--- src/rtl/debounce_pkg.sv ---
// Shared defaults and channel FSM encoding for the debounce bank.
package debounce_pkg;

  localparam int DEF_STABLE_CYCLES = 20000;
  localparam int DEF_HOLD_CYCLES   = 50_000_000;
  localparam int DEF_SYNC_STAGES   = 2;

  typedef enum logic {
    ST_STABLE = 1'b0,
    ST_CHECK  = 1'b1
  } chan_state_t;

endpackage

--- src/rtl/debounce_chan.sv ---
// One debounced channel: synchroniser, stability-check FSM, long-press counter
// and registered edge/hold pulses.
module debounce_chan
  import debounce_pkg::*;
#(
  parameter int STABLE_CYCLES = DEF_STABLE_CYCLES,
  parameter int HOLD_CYCLES   = DEF_HOLD_CYCLES,
  parameter int SYNC_STAGES   = DEF_SYNC_STAGES
) (
  input  logic clk,
  input  logic rstn,
  input  logic en,
  input  logic x,
  output logic y,
  output logic rise,
  output logic fall,
  output logic hold
);

  localparam int SCW = $clog2(STABLE_CYCLES + 1);
  localparam int HCW = $clog2(HOLD_CYCLES + 1);

  logic [SYNC_STAGES-1:0] sync;
  logic                   s;
  chan_state_t            state;
  logic [SCW-1:0]         stable_cnt;
  logic [HCW-1:0]         hold_cnt;

  assign s = sync[SYNC_STAGES-1];

  always_ff @(posedge clk or negedge rstn) begin
    if (!rstn) begin
      sync       <= '0;
      state      <= ST_STABLE;
      stable_cnt <= '0;
      hold_cnt   <= '0;
      y          <= 1'b0;
      rise       <= 1'b0;
      fall       <= 1'b0;
      hold       <= 1'b0;
    end else begin
      // The synchroniser samples even while disabled so no stale level is
      // presented when counting resumes.
      sync <= {sync[SYNC_STAGES-2:0], x};

      if (!en) begin
        rise <= 1'b0;
        fall <= 1'b0;
        hold <= 1'b0;
      end else begin
        rise <= 1'b0;
        fall <= 1'b0;

        case (state)
          ST_STABLE: begin
            if (s != y) begin
              state      <= ST_CHECK;
              stable_cnt <= SCW'(1);
            end
          end
          ST_CHECK: begin
            if (s == y) begin
              state      <= ST_STABLE;
              stable_cnt <= '0;
            end else if (stable_cnt == SCW'(STABLE_CYCLES)) begin
              y          <= ~y;
              rise       <= ~y;
              fall       <= y;
              state      <= ST_STABLE;
              stable_cnt <= '0;
            end else begin
              stable_cnt <= stable_cnt + SCW'(1);
            end
          end
          default: begin
            state      <= ST_STABLE;
            stable_cnt <= '0;
          end
        endcase

        // Saturating at HOLD_CYCLES keeps the long-press pulse single-shot.
        if (y) begin
          if (hold_cnt < HCW'(HOLD_CYCLES)) begin
            hold_cnt <= hold_cnt + HCW'(1);
            hold     <= (hold_cnt == HCW'(HOLD_CYCLES - 1));
          end else begin
            hold <= 1'b0;
          end
        end else begin
          hold_cnt <= '0;
          hold     <= 1'b0;
        end
      end
    end
  end

endmodule

--- src/rtl/debounce_bank.sv ---
// Bank of N independent debounced input channels sharing clock, reset and enable.
module debounce_bank
  import debounce_pkg::*;
#(
  parameter int N             = 8,
  parameter int STABLE_CYCLES = DEF_STABLE_CYCLES,
  parameter int HOLD_CYCLES   = DEF_HOLD_CYCLES,
  parameter int SYNC_STAGES   = DEF_SYNC_STAGES
) (
  input  logic         clk,
  input  logic         rstn,
  input  logic         en,
  input  logic [N-1:0] x,
  output logic [N-1:0] y,
  output logic [N-1:0] rise,
  output logic [N-1:0] fall,
  output logic [N-1:0] hold
);

  for (genvar gi = 0; gi < N; gi++) begin : g_chan
    debounce_chan #(
      .STABLE_CYCLES (STABLE_CYCLES),
      .HOLD_CYCLES   (HOLD_CYCLES),
      .SYNC_STAGES   (SYNC_STAGES)
    ) u_chan (
      .clk  (clk),
      .rstn (rstn),
      .en   (en),
      .x    (x[gi]),
      .y    (y[gi]),
      .rise (rise[gi]),
      .fall (fall[gi]),
      .hold (hold[gi])
    );
  end

endmodule

--- config.mk ---
export PLATFORM = asap7
export DESIGN_NAME = debounce_bank
export DESIGN_NICKNAME = d
export VERILOG_FILES = /design/src/rtl/debounce_pkg.sv /design/src/rtl/debounce_chan.sv /design/src/rtl/debounce_bank.sv
export SDC_FILE = /design/constraint.sdc
export NUM_CORES = 1
export LEC_CHECK = 0
export ABC_AREA = 1
export BUFFER_PORTS_ARGS = -buffer_cell BUFx2_ASAP7_75t_R
export CAP_MARGIN = 0
export CORE_ASPECT_RATIO = 0.8
export CORE_MARGIN = 1.5
export CORE_UTILIZATION = 35
export CORNER = WC
export CTS_BUF_LIST = BUFx2_ASAP7_75t_R
export DETAILED_ROUTE_END_ITERATION = 6
export GPL_ROUTABILITY_DRIVEN = 0
export PLACE_DENSITY = 0.6
export SKIP_LAST_GASP = 1
export SLEW_MARGIN = 5
export SYNTH_ARGS = -nofsm -noshare
export SYNTH_HDL_FRONTEND = slang
export SYNTH_SLANG_ARGS = --single-unit
--- constraint.sdc ---
# times in ps, capacitances in fF
create_clock -name clk -period 510 [get_ports clk]
set_input_delay 25.5 -clock clk [delete_from_list [all_inputs] [get_ports clk]]
set_output_delay 25.5 -clock clk [all_outputs]
set_load 10 [all_outputs]
==> results.rst, run 1 <==
.. list-table::
   :header-rows: 1

   * - Metric
     - Value
   * - Outcome
     - finished clean
   * - End point of the most critical hold path
     - g_chan[0].u_chan.sync[0]
   * - Class of the most critical hold timing path
     - in -> reg
   * - Number of detailed-routing iterations run before antenna repair
     - 4
   * - Flip-flop and latch count after synthesis
     - approximately 380
   * - Post-detailed-route wirelength per cell
     - 1.793 um
   * - Wire length of the first global-routing pass
     - between 10 and 15 mm
   * - Clock transition at the register clock pins on the worst setup and hold paths after CTS
     - roughly 37 ps
   * - Maximum number of pins on one net before global-route repair
     - 57
   * - Fraction of final layout cells with drive strength greater than 1
     - about a fifth
   * - Sequential area share after synthesis
     - between 30% and 40%
   * - Internal power consumption
     - 797.1 uW
   * - Count of pins on the block boundary
     - 43
   * - Cells after synthesis
     - ~3000
   * - Overall die width
     - about 40 um
   * - Length in cells of the worst reg-to-reg path
     - 8
   * - Placed insts
     - 3738
   * - Setup CP Type
     - reg -> reg
   * - Endpoint of the most critical register-to-register path
     - g_chan[1].u_chan.hold_cnt[23]
   * - Mean cell area of the mapped netlist
     - between 0.1 and 0.15 um^2
   * - Die area
     - 1324 um^2
   * - Transition time at the pin with the least slew margin
     - between 150 and 200 ps
   * - Crit Reg-Reg Startpoint
     - g_chan[1].u_chan.hold_cnt[1]
   * - Fin crit period
     - roughly 500 ps
   * - Synth cell count leaders
     - 492 x NAND2x1, 422 x INVx1, 384 x DFFASRHQNx1
   * - Count of yosys warnings during synthesis
     - 1
   * - Via density per instance
     - about 6.6
   * - Total congestion overflow after global routing
     - 0
   * - Start point of the worst hold path
     - x[0]
   * - Vertical extent of the die
     - around 33 um
   * - Maximum net fanout on the critical path
     - 6
   * - Fill cell total of the finished layout
     - between 5000 and 6000
   * - H-Tree Depth
     - 3
   * - Switching portion of total power
     - 39.38%
   * - Area growth from synthesis to final layout
     - 11.58%
   * - Clock buffers created by TritonCTS
     - 76
   * - Overall global routing resource usage
     - under 10%
   * - Leading cell type by number of instances after synthesis
     - NAND2x1
   * - Area share of the largest cell type after synthesis
     - between 30% and 40%
   * - Wirelength, routed
     - about 7.1 mm
   * - Clock network power share
     - between 30% and 40%
   * - Clock Sinks
     - approximately 380
   * - Tcrit/Tclk final
     - 95.41%
   * - Worst-skew pair later-pin latency
     - ~180 ps
   * - Crit path required time
     - roughly 640 ps
   * - Antenna diode count
     - 0
   * - Kind of start point of the critical path
     - register
   * - Setup-failing EPs final
     - 0
   * - Final core occ
     - 39.29%
   * - Net Sw Power
     - 520.7 uW
   * - Number of global-route vias before repair
     - approximately 24000
   * - Count of standard-cell rows
     - 110
   * - Setup repair after global routing missed its margin
     - yes
   * - Top_reg_cell synth
     - DFFASRHQNx1
   * - Busiest grt layer
     - M2
   * - Start point of the critical path
     - g_chan[1].u_chan.hold_cnt[1]
   * - PwrDens
     - 3041 nW/um^2
   * - Buffer type at the clock tree root
     - BUFx2
   * - Max-capacitance violation count
     - 0
   * - Remaining antenna violation count
     - 0
   * - Peak supply drop
     - 1188 uV
   * - Top cells by area in the synthesized netlist
     - DFFASRHQNx1 37%, NAND2x1 11%, OAI21x1 11%
   * - Combinational Power Share
     - around 24%
   * - Worst-case clock buffer depth
     - 3
   * - Data arrival at the endpoint of the critical path
     - 621 ps
   * - Synth unique cells
     - 41
   * - Dpl hpwl
     - slightly below 5 mm
   * - Initial core utilization
     - 35.21%
   * - Reg-to-reg setup timing slack
     - 23 ps
   * - Port bufs
     - 42
   * - Final number of hold-violating endpoints
     - 0
   * - Routing usage on M3
     - 12.25%
   * - Detailed Route Iter0 Violations
     - 439
   * - Number of vias in the routed layout
     - about 26000
   * - GRT M2 Usage
     - 16.90%
   * - Slew HR
     - 37.94%
   * - TritonCTS clock tree
     - done
   * - Maximum achievable frequency
     - 2055 MHz
   * - Netlist Area Pre-Place
     - just under 400 um^2
   * - Total negative setup slack
     - 0 ps
   * - Async set-reset flop share out of synthesis
     - 100.0%
   * - Count of unresolved DRC violations after routing
     - 0
   * - Sequential fraction of design power
     - between 40% and 50%
   * - Hold Path Depth
     - 8
   * - Library cell occupying the most area in the post-synthesis netlist
     - DFFASRHQNx1
   * - Leakage dissipation
     - 4.441 uW
   * - Number of standard cells in the layout, taps in and fillers out
     - approximately 4000
   * - Global routing M4 resource utilization
     - about 1.4%
   * - Post-layout net count
     - 3638
   * - Slew Viols, Final
     - 0
   * - Placeable core area
     - ~1100 um^2
   * - Crit. End Element
     - register
   * - Clk_skew
     - between 15 and 20 ps
-- state kept, by name, indices dropped and copies added (netlist names) --
name                      count
g_chan.u_chan.sync           16
g_chan.u_chan.hold            8
g_chan.u_chan.y               8
g_chan.u_chan.state           8
g_chan.u_chan.fall            8
g_chan.u_chan.hold_cnt      208
g_chan.u_chan.rise            8
g_chan.u_chan.stable_cnt    120
-- worst max path at each step --
stage | to | slack, ps | cells after the start
after floorplan | g_chan[3].u_chan.hold_cnt[11] | 28 | 9
after global placement | g_chan[0].u_chan.stable_cnt[5] | 19 | 8
after detailed placement | g_chan[0].u_chan.stable_cnt[5] | 18 | 8
after CTS | y[2] | -3 | 4
after global routing | y[2] | -6 | 4
final | g_chan[1].u_chan.hold_cnt[23] | 23 | 8
-- critical path, cell delays in order, from the launching register on --
cell	delay (ps)
DFFASRHQNx1	119
NOR2x1	43
NAND2x1	36
NOR2x1	52
NAND2x1	29
INVx1	44
AND3x1	53
XOR2x2	45
OAI21x1	19
-- timing repair --
item                       in CTS  in global routing
setup endpoints to repair       5                 13
gates cloned                    0                  0
hold endpoints to repair      623                 13
hold buffers                   69                  5
pin swaps                       0                  1
setup buffers                   4                  9
-- through the flow --
stage	total power, uW	worst slack [ps]	instance area [um^2]	hold WS, ps
2_1_floorplan	829.0	28.07	406.4	-2.748
4_1_cts	1340	-3.065	433.4	1.280
5_1_grt	1396	-6.019	434.8	0.02562
3_5_place_dp	880.0	18.26	418.2	32.62
6_report	1322	23.41	434.8	32.66
3_3_place_gp	877.4	19.25	418.2	32.43
-- kinds of logic after synthesis --
kind of cell | count (synthesis) | share of synthesized area (%)
simple gates | 1358 | 33.07
compound gates | 621 | 17.96
flops | 384 | 37.36
xor+xnor | 92 | 3.786
buf+inv | 562 | 7.824
other cells | 1 | 0.01122
-- layout by cell type (no fill, tap or decap), types with 2 or more instances in the layout --
| cell | synthesis | final |
|---|---|---|
| INVx1 | 422 | 419 |
| AND3x1 | 184 | 184 |
| AND2x2 | 112 | 112 |
| XOR2x2 | 83 | 83 |
| BUFx3 | 20 | 16 |
| BUFx8 | 0 | 3 |
| OR4x1 | 10 | 10 |
| BUFx5 | 0 | 5 |
| TIEHIx1 | 1 | 384 |
| NOR3x1 | 28 | 28 |
| BUFx2 | 88 | 340 |
| INVx4 | 2 | 5 |
| AOI211x1 | 8 | 8 |
| BUFx4f | 5 | 2 |
| AND5x1 | 6 | 6 |
| BUFx6f | 10 | 15 |
| INVx2 | 6 | 29 |
| XNOR2x2 | 9 | 9 |
| OAI21x1 | 361 | 361 |
| AO31x2 | 2 | 2 |
| NAND2x2 | 17 | 17 |
| NAND2x1 | 492 | 492 |
| INVx3 | 4 | 5 |
| AO21x1 | 122 | 122 |
| OAI22x1 | 10 | 10 |
| OA21x2 | 18 | 18 |
| NAND3x1 | 70 | 70 |
| AOI22x1 | 9 | 9 |
| AND4x1 | 46 | 46 |
| NOR2x2 | 8 | 8 |
| DFFASRHQNx1 | 384 | 384 |
| NOR2x1 | 336 | 336 |
| AOI21x1 | 89 | 89 |
| OR2x2 | 11 | 11 |
| OR3x1 | 35 | 35 |
-- metal layers --
layer | vias to the layer above | part of all wire, % | routed length (um)
M3 | 817 | 46 | 3296
M6 | 0 | 0 | 0
M2 | 14750 | 45 | 3177
M4 | 168 | 6.1 | 432
M5 | 0 | 2.6 | 187
M1 | 10480 | - | -
M7 | - | 0 | 0
-- power groups by stage --
stage                     clock [uW]  combinational (uW)  sequential, uW
after floorplan                    0                 260             569
after global placement             0                 308             569
after detailed placement           0                 311             569
after CTS                        464                 319             556
after global routing             497                 339             560
final                            447                 319             556
-- cell type report --
cell class / instances / area, um^2 / share of cell area (%)
Clock inverter: 24 / 1.443 / 0.3320
Timing Repair Buffer: 274 / 21.91 / 5.040
Tap cell: 276 / 8.048 / 1.851
Tie cell: 384 / 16.80 / 3.863
Sequential cell: 384 / 145.6 / 33.48
Clock buffer: 107 / 7.800 / 1.794
Multi-Input combinational cell: 2071 / 213.6 / 49.12
Inverter: 436 / 19.64 / 4.517
No activity file was read; power rests on OpenSTA's default activity.
==> inputs of run 2 (changes only) <==
--- a/config.mk
+++ b/config.mk
@@ -16,6 +16,7 @@
 export DETAILED_ROUTE_END_ITERATION = 6
 export GPL_ROUTABILITY_DRIVEN = 0
 export PLACE_DENSITY = 0.6
+export RECOVER_POWER = 25
 export SKIP_LAST_GASP = 1
 export SLEW_MARGIN = 5
 export SYNTH_ARGS = -nofsm -noshare
==> results.rst, run 2 (same netlist as run 1, synthesis figures left out) <==
.. list-table::
   :header-rows: 1

   * - Metric
     - Value
   * - Crit path required time
     - 645 ps
   * - Number of vias in the routed layout
     - about 26000
   * - Sequential cell area
     - 145.6 um^2
   * - Worst-skew pair later-pin latency
     - roughly 180 ps
   * - Peak supply drop
     - 1189 uV
   * - Kind of start point of the critical path
     - register
   * - Maximum achievable frequency
     - around 2000 MHz
   * - Buffer type at the clock tree root
     - BUFx2
   * - Failing checks
     - max-slew violations
   * - Overall global routing resource usage
     - under 10%
   * - Maximum number of pins on one net before global-route repair
     - 57
   * - Clock transition at the register clock pins on the worst setup and hold paths after CTS
     - 37 ps
   * - Leakage dissipation
     - 4.427 uW
   * - Number of detailed-routing iterations run before antenna repair
     - 4
   * - Count of pins on the block boundary
     - between 40 and 50
   * - Most frequent cells in the layout
     - 492 x NAND2x1, 419 x INVx1, 384 x DFFASRHQNx1, 384 x TIEHIx1, 361 x OAI21x1
   * - Crit path max-delay cell type
     - DFFASRHQNx1
   * - TritonCTS clock tree
     - done
   * - Busiest grt layer
     - M2
   * - Max-capacitance violation count
     - 0
   * - Tcrit/Tclk final
     - about 95%
   * - Clock Sinks
     - 384
   * - Vertical extent of the die
     - roughly 33 um
   * - Crit. End Element
     - register
   * - Slew HR
     - -20.10%
   * - Clock buffers created by TritonCTS
     - 76
   * - Critical path buffers and inverters
     - 1
   * - Largest register FFs
     - 208
   * - Slew Viols, Final
     - around 210
   * - H-Tree Depth
     - 3
   * - Critical path cell sequence
     - NOR2x1 > NAND2x1 > NOR2x1 > NAND2x1 > INVx1 > AND3x1 > XOR2x2 > OAI21x1
   * - Placed standard-cell area
     - roughly 420 um^2
   * - Maximum net fanout on the critical path
     - 6
   * - Most common cell after layout, fill and taps aside
     - NAND2x1
   * - Initial core utilization
     - 35.21%
   * - Overall Power
     - 1321 uW
   * - Area used by multi-input combinational logic
     - 213.6 um^2
   * - Via density per instance
     - 6.617
   * - Global routing M4 resource utilization
     - between 1 and 1.5%
   * - Delay contributed by the slowest stage of the critical path
     - between 100 and 150 ps
   * - Number of global-route vias before repair
     - between 20000 and 25000
   * - Port bufs
     - 42
   * - Overall die width
     - 40.31 um
   * - Fin crit period
     - 486.3 ps
   * - Class of the most critical hold timing path
     - in -> reg
   * - Setup-failing EPs final
     - 0
   * - Final cell area excluding filler cells
     - 434.2 um^2
   * - Setup repair after global routing missed its margin
     - yes
   * - Data arrival at the endpoint of the critical path
     - 621 ps
   * - Wirelength, routed
     - between 7 and 8 mm
   * - Die area
     - 1324 um^2
   * - Placeable core area
     - 1107 um^2
   * - Count of unresolved DRC violations after routing
     - 0
   * - Clk_skew
     - about 19 ps
   * - Kind of cell adding the most delay to the critical path
     - simple AND/OR/NAND/NOR gates
   * - Antenna diode count
     - 0
   * - Setup CP Type
     - reg -> reg
   * - GRT M2 Usage
     - between 10% and 20%
   * - Count of standard-cell rows
     - between 100 and 150
   * - Wire length of the first global-routing pass
     - 11.68 mm
   * - Final number of hold-violating endpoints
     - 0
   * - Placed insts
     - 3738
   * - Routing usage on M3
     - between 10% and 20%
   * - Detailed Route Iter0 Violations
     - 425
   * - Area growth from synthesis to final layout
     - 11.42%
   * - Worst-case clock buffer depth
     - 3
   * - Number of standard cells in the layout, taps in and fillers out
     - between 3000 and 4000
   * - Register with the most flip-flops
     - g_chan.u_chan.hold_cnt
   * - Post-layout net count
     - ~3600
   * - Fraction of final layout cells with drive strength greater than 1
     - around a fifth
   * - Remaining antenna violation count
     - 0
   * - Leading registers by flop count
     - g_chan.u_chan.hold_cnt (208), g_chan.u_chan.stable_cnt (120), g_chan.u_chan.sync (16)
   * - Transition time at the pin with the least slew margin
     - 384.3 ps
   * - Fill cell total of the finished layout
     - 5717
   * - PwrDens
     - between 3000 and 4000 nW/um^2
   * - Post-detailed-route wirelength per cell
     - 1.792 um
   * - Dpl hpwl
     - between 4 and 5 mm
   * - Total congestion overflow after global routing
     - 0
   * - Outcome
     - finished, violations left
==> run 2: worst register-to-register path: stages (launching register included) <==
cell         delay, ps
DFFASRHQNx1        119
NOR2x1              43
NAND2x1             37
NOR2x1              52
NAND2x1             29
INVx1               44
AND3x1              54
XOR2x2              45
OAI21x1             19
==> run 2: area by class of cell <==
type | instances | share of cell area, %
clock buffer | 107 | 1.797
clock inverter | 24 | 0.3324
inverter | 436 | 4.523
multi-input combinational | 2071 | 49.19
sequential | 384 | 33.53
tap | 276 | 1.854
tie | 384 | 3.868
timing repair buffer | 274 | 4.909
==> run 2: metrics by stage <==
stage          setup WS, ps  setup TNS [ps]  hold slack, ps  util (%)
6_report              23.74               0           32.72     39.24
5_1_grt              -6.019          -7.286         0.02562     39.24
4_1_cts              -3.065          -3.065           1.280     39.17
3_5_place_dp          18.26               0           32.62     37.79
3_3_place_gp          19.25               0           32.43     37.79
2_1_floorplan         28.07               0          -2.748         -
==> run 2: repair_timing <==
item / in CTS / in global routing
cloned: 0 / 0
hold buffers: 69 / 5
pin swaps: 0 / 1
setup buffers: 4 / 9
endpoints found under the setup margin: 5 / 13
endpoints found under the hold margin: 623 / 13
==> run 2: worst paths after layout <==
check	from	endpoint	slack, ps	cells after the start
setup / recovery	g_chan[1].u_chan.hold_cnt[1]	g_chan[1].u_chan.hold_cnt[23]	24	8
hold reg to reg	g_chan[6].u_chan.sync[0]	g_chan[6].u_chan.sync[1]	57	1
setup reg to reg	g_chan[1].u_chan.hold_cnt[1]	g_chan[1].u_chan.hold_cnt[23]	24	8
min in group asynchronous	rstn	g_chan[6].u_chan.hold_cnt[11]	95	8
max in group asynchronous	rstn	g_chan[3].u_chan.hold_cnt[6]	226	8
hold / removal	x[0]	g_chan[0].u_chan.sync[0]	33	8
==> run 2: report_power, final <==
part	switching, uW	internal [uW]
Combinational	191	123
Clock	276	171
Sequential	53.4	502
==> run 2: per-layer routing <==
layer | vias to the layer above | wire length (um)
M4 | 167 | 429
M1 | 10480 | -
M7 | - | 0
M6 | 0 | 0
M3 | 824 | 3294
M5 | 0 | 186
M2 | 14710 | 3178
==> inputs of run 3 (changes only) <==
--- a/config.mk
+++ b/config.mk
@@ -5,7 +5,7 @@
 export SDC_FILE = /design/constraint.sdc
 export NUM_CORES = 1
 export LEC_CHECK = 0
-export ABC_AREA = 1
+export ABC_AREA = 0
 export BUFFER_PORTS_ARGS = -buffer_cell BUFx2_ASAP7_75t_R
 export CAP_MARGIN = 0
 export CORE_ASPECT_RATIO = 0.8
==> results.rst, run 3 <==
.. list-table::
   :header-rows: 1

   * - Metric
     - Value
   * - Final number of hold-violating endpoints
     - 0
   * - Setup WS post-layout
     - -20.59 ps
   * - Clk_skew
     - between 20 and 25 ps
   * - Sequential cell area
     - roughly 150 um^2
   * - Number of global-route vias before repair
     - 21090
   * - Critical path cell sequence
     - OR5x2 > OR4x2 > OR3x2 > OR5x1 > OR4x2 > OAI21x1
   * - Maximum net fanout on the critical path
     - 5
   * - Hold Path Depth
     - 8
   * - Via density per instance
     - just over 7
   * - Number of vias in the routed layout
     - approximately 23000
   * - Tcrit/Tclk final
     - 104.0%
   * - Leading cell type by number of instances after synthesis
     - DFFASRHQNx1
   * - Crit. End Element
     - register
   * - Placeable core area
     - between 800 and 900 um^2
   * - Kind of cell adding the most delay to the critical path
     - simple AND/OR/NAND/NOR gates
   * - Slew HR
     - -68.66%
   * - Post-layout net count
     - 2939
   * - Setup-failing EPs final
     - 11
   * - Total negative setup slack
     - -87.52 ps
   * - Clock transition at the register clock pins on the worst setup and hold paths after CTS
     - slightly below 40 ps
   * - Cells after synthesis
     - about 2200
   * - Start point of the worst hold path
     - en
   * - PwrDens
     - 2817 nW/um^2
   * - Delay contributed by the slowest stage of the critical path
     - roughly 100 ps
   * - Transition time at the pin with the least slew margin
     - between 500 and 600 ps
   * - Netlist Area Pre-Place
     - roughly 310 um^2
   * - Most common cell after layout, fill and taps aside
     - BUFx2
   * - Total congestion overflow after global routing
     - 0
   * - Crit Reg-Reg Startpoint
     - g_chan[5].u_chan.hold_cnt[3]
   * - Largest register FFs
     - around 210
   * - End point of the most critical hold path
     - g_chan[5].u_chan.hold_cnt[3]
   * - Port bufs
     - 42
   * - Leakage dissipation
     - between 3 and 4 uW
   * - Final core occ
     - around two fifths
   * - Library cell appearing most often on the critical path
     - OR4x2
   * - Kind of start point of the critical path
     - register
   * - Count of unresolved DRC violations after routing
     - 0
   * - Area used by multi-input combinational logic
     - around 150 um^2
   * - Count of pins on the block boundary
     - 43
   * - Failing checks
     - max-slew violations, negative setup slack
   * - Wirelength, routed
     - between 6 and 7 mm
   * - Die area
     - ~1100 um^2
   * - Setup repair after global routing missed its margin
     - yes
   * - Slew Viols, Final
     - approximately 250
   * - Wire length of the first global-routing pass
     - between 10 and 15 mm
   * - Synth unique cells
     - 40
   * - Reg-to-reg setup timing slack
     - -21 ps
   * - Sequential area share after synthesis
     - roughly 46%
   * - Count of standard-cell rows
     - slightly below 100
   * - Synth cell count leaders
     - 384 x DFFASRHQNx1, 215 x INVx1, 154 x OR3x1
   * - Most frequent cells in the layout
     - 476 x BUFx2, 384 x DFFASRHQNx1, 384 x TIEHIx1, 210 x INVx1, 153 x OR3x1
   * - Length in cells of the worst reg-to-reg path
     - 6
   * - Clock Sinks
     - approximately 380
   * - H-Tree Depth
     - 3
   * - Fraction of final layout cells with drive strength greater than 1
     - 31.03%
   * - Class of the most critical hold timing path
     - in -> reg
   * - Net Sw Power
     - approximately 380 uW
   * - Initial core utilization
     - a little over a third
   * - Number of detailed-routing iterations run before antenna repair
     - 6
   * - Critical path buffers and inverters
     - 0
   * - Post-detailed-route wirelength per cell
     - ~2.0 um
   * - Fill cell total of the finished layout
     - roughly 4400
   * - Maximum number of pins on one net before global-route repair
     - between 70 and 80
   * - Clock network power share
     - 40.4%
   * - Crit path required time
     - around 650 ps
   * - Clock buffers created by TritonCTS
     - just over 70
   * - Data arrival at the endpoint of the critical path
     - roughly 670 ps
   * - TritonCTS clock tree
     - done
   * - Remaining antenna violation count
     - 0
   * - Buffer type at the clock tree root
     - BUFx2
   * - Internal power consumption
     - ~660 uW
   * - Area growth from synthesis to final layout
     - 17.97%
   * - Antenna diode count
     - 0
   * - Worst-case clock buffer depth
     - 3
   * - Area share of the largest cell type after synthesis
     - between 40% and 50%
   * - Combinational Power Share
     - roughly 16%
   * - Setup CP Type
     - reg -> reg
   * - Overall global routing resource usage
     - ~6.7%
   * - Max-capacitance violation count
     - 0
   * - Outcome
     - finished, violations left
   * - Top cells by area in the synthesized netlist
     - DFFASRHQNx1 46%, OAI21x1 4.8%, OR3x1 4.3%
   * - Switching portion of total power
     - between 30 and 40%
   * - Leading registers by flop count
     - g_chan.u_chan.hold_cnt (208), g_chan.u_chan.stable_cnt (120), g_chan.u_chan.sync (16)
   * - Count of yosys warnings during synthesis
     - 1
   * - Top_reg_cell synth
     - DFFASRHQNx1
   * - Maximum achievable frequency
     - ~1900 MHz
   * - Dpl hpwl
     - 4.274 mm
   * - Crit path max-delay cell type
     - DFFASRHQNx1
   * - Overall die width
     - 36.51 um
   * - Peak supply drop
     - 1219 uV
   * - Vertical extent of the die
     - around 30 um
   * - Endpoint of the most critical register-to-register path
     - g_chan[5].u_chan.hold_cnt[22]
   * - Detailed Route Iter0 Violations
     - 616
   * - Async set-reset flop share out of synthesis
     - 100.0%
   * - Flip-flop and latch count after synthesis
     - ~380
   * - Sequential fraction of design power
     - between 40% and 50%
   * - Mean cell area of the mapped netlist
     - 0.1439 um^2
   * - Library cell occupying the most area in the post-synthesis netlist
     - DFFASRHQNx1
   * - Register with the most flip-flops
     - g_chan.u_chan.hold_cnt
   * - Worst-skew pair later-pin latency
     - 176 ps
   * - Fin crit period
     - ~530 ps
## run 3: cell count changes after synthesis, moves of 67 or more
cell / delta
INVx1: -207
NOR2x1: -250
OR3x1: +119
OAI21x1: -232
OR4x1: +89
NAND2x1: -378
NAND3x1: -67
OA21x2: +110
## run 3: routing by layer
metal | vias to the layer above | GRT usage (%) | wire length, um
M1 | 8795 | - | -
M2 | 13190 | 17.08 | 2614
M3 | 1090 | 13.20 | 3062
M4 | 146 | 1.342 | 475
M5 | 0 | 1.418 | 149
M6 | 0 | 0 | 0
M7 | - | 0 | 0
## run 3: cell type report
type | instances | area share [%]
clock buffers | 96 | 1.887
clock inverters | 27 | 0.4481
inverters | 215 | 2.571
multi-input cells | 1440 | 40.25
flip-flops and latches | 384 | 39.24
well taps | 246 | 1.934
tie cells | 384 | 4.528
repair buffers | 432 | 9.135
## run 3: tightest hold or removal path: cells and delay by family
kind            cells  cell delay [ps]
buf+inv             6              164
compound gates      2               33
## run 3: through the flow
| step | total power, uW | setup WS [ps] | std cells | cell area [um^2] | hold WS, ps |
|---|---|---|---|---|---|
| 3_3_place_gp | 622.3 | -3.582 | 2980 | 351.3 | 32.44 |
| 4_1_cts | 1058 | -17.08 | 3177 | 366.8 | 1.691 |
| 3_5_place_dp | 624.8 | -8.402 | 2980 | 351.3 | 32.61 |
| 6_report | 1045 | -20.59 | 3224 | 370.9 | 25.13 |
| 2_1_floorplan | 583.1 | -73.12 | 2568 | 331.4 | -2.748 |
| 5_1_grt | 1100 | -26.68 | 3224 | 370.9 | 0.06781 |
## run 3: worst max-delay path by stage
stage | startpoint | to | slack, ps | cells past startpoint
2_1_floorplan | g_chan[5].u_chan.hold_cnt[0] | g_chan[5].u_chan.hold_cnt[22] | -73 | 7
3_5_place_dp | g_chan[5].u_chan.hold_cnt[4] | g_chan[5].u_chan.hold_cnt[25] | -8 | 6
5_1_grt | g_chan[5].u_chan.hold_cnt[3] | g_chan[5].u_chan.hold_cnt[22] | -27 | 6
3_3_place_gp | g_chan[5].u_chan.hold_cnt[4] | g_chan[5].u_chan.hold_cnt[25] | -4 | 6
6_report | g_chan[5].u_chan.hold_cnt[3] | g_chan[5].u_chan.hold_cnt[22] | -21 | 6
4_1_cts | g_chan[5].u_chan.hold_cnt[4] | g_chan[5].u_chan.hold_cnt[22] | -17 | 6
## run 3: power by group through the flow
stage                     sequential, uW  combinational (uW)  clock [uW]
after detailed placement             465                 159           0
after floorplan                      469                 114           0
after global routing                 454                 180         466
after CTS                            453                 167         437
after global placement               465                 157           0
final                                453                 169         423
## run 3: logic make-up (layout without fill, tap and decap cells)
family	Yosys count	count (layout)	share of synthesized area, %
AND/OR/NAND/NOR	861	861	25.72
AO/OA/AOI/OAI	518	519	18.49
flip-flops	384	384	46.30
buffers and inverters	361	770	6.427
XOR/XNOR	60	60	3.060
other	1	384	0.01391
## run 3: repair_timing
item | in CTS | in global routing
endpoints found under the setup margin | 20 | 63
cloned | 1 | 0
hold buffers | 66 | 4
pin swaps | 7 | 20
endpoints found under the hold margin | 489 | 12
setup buffers | 7 | 43
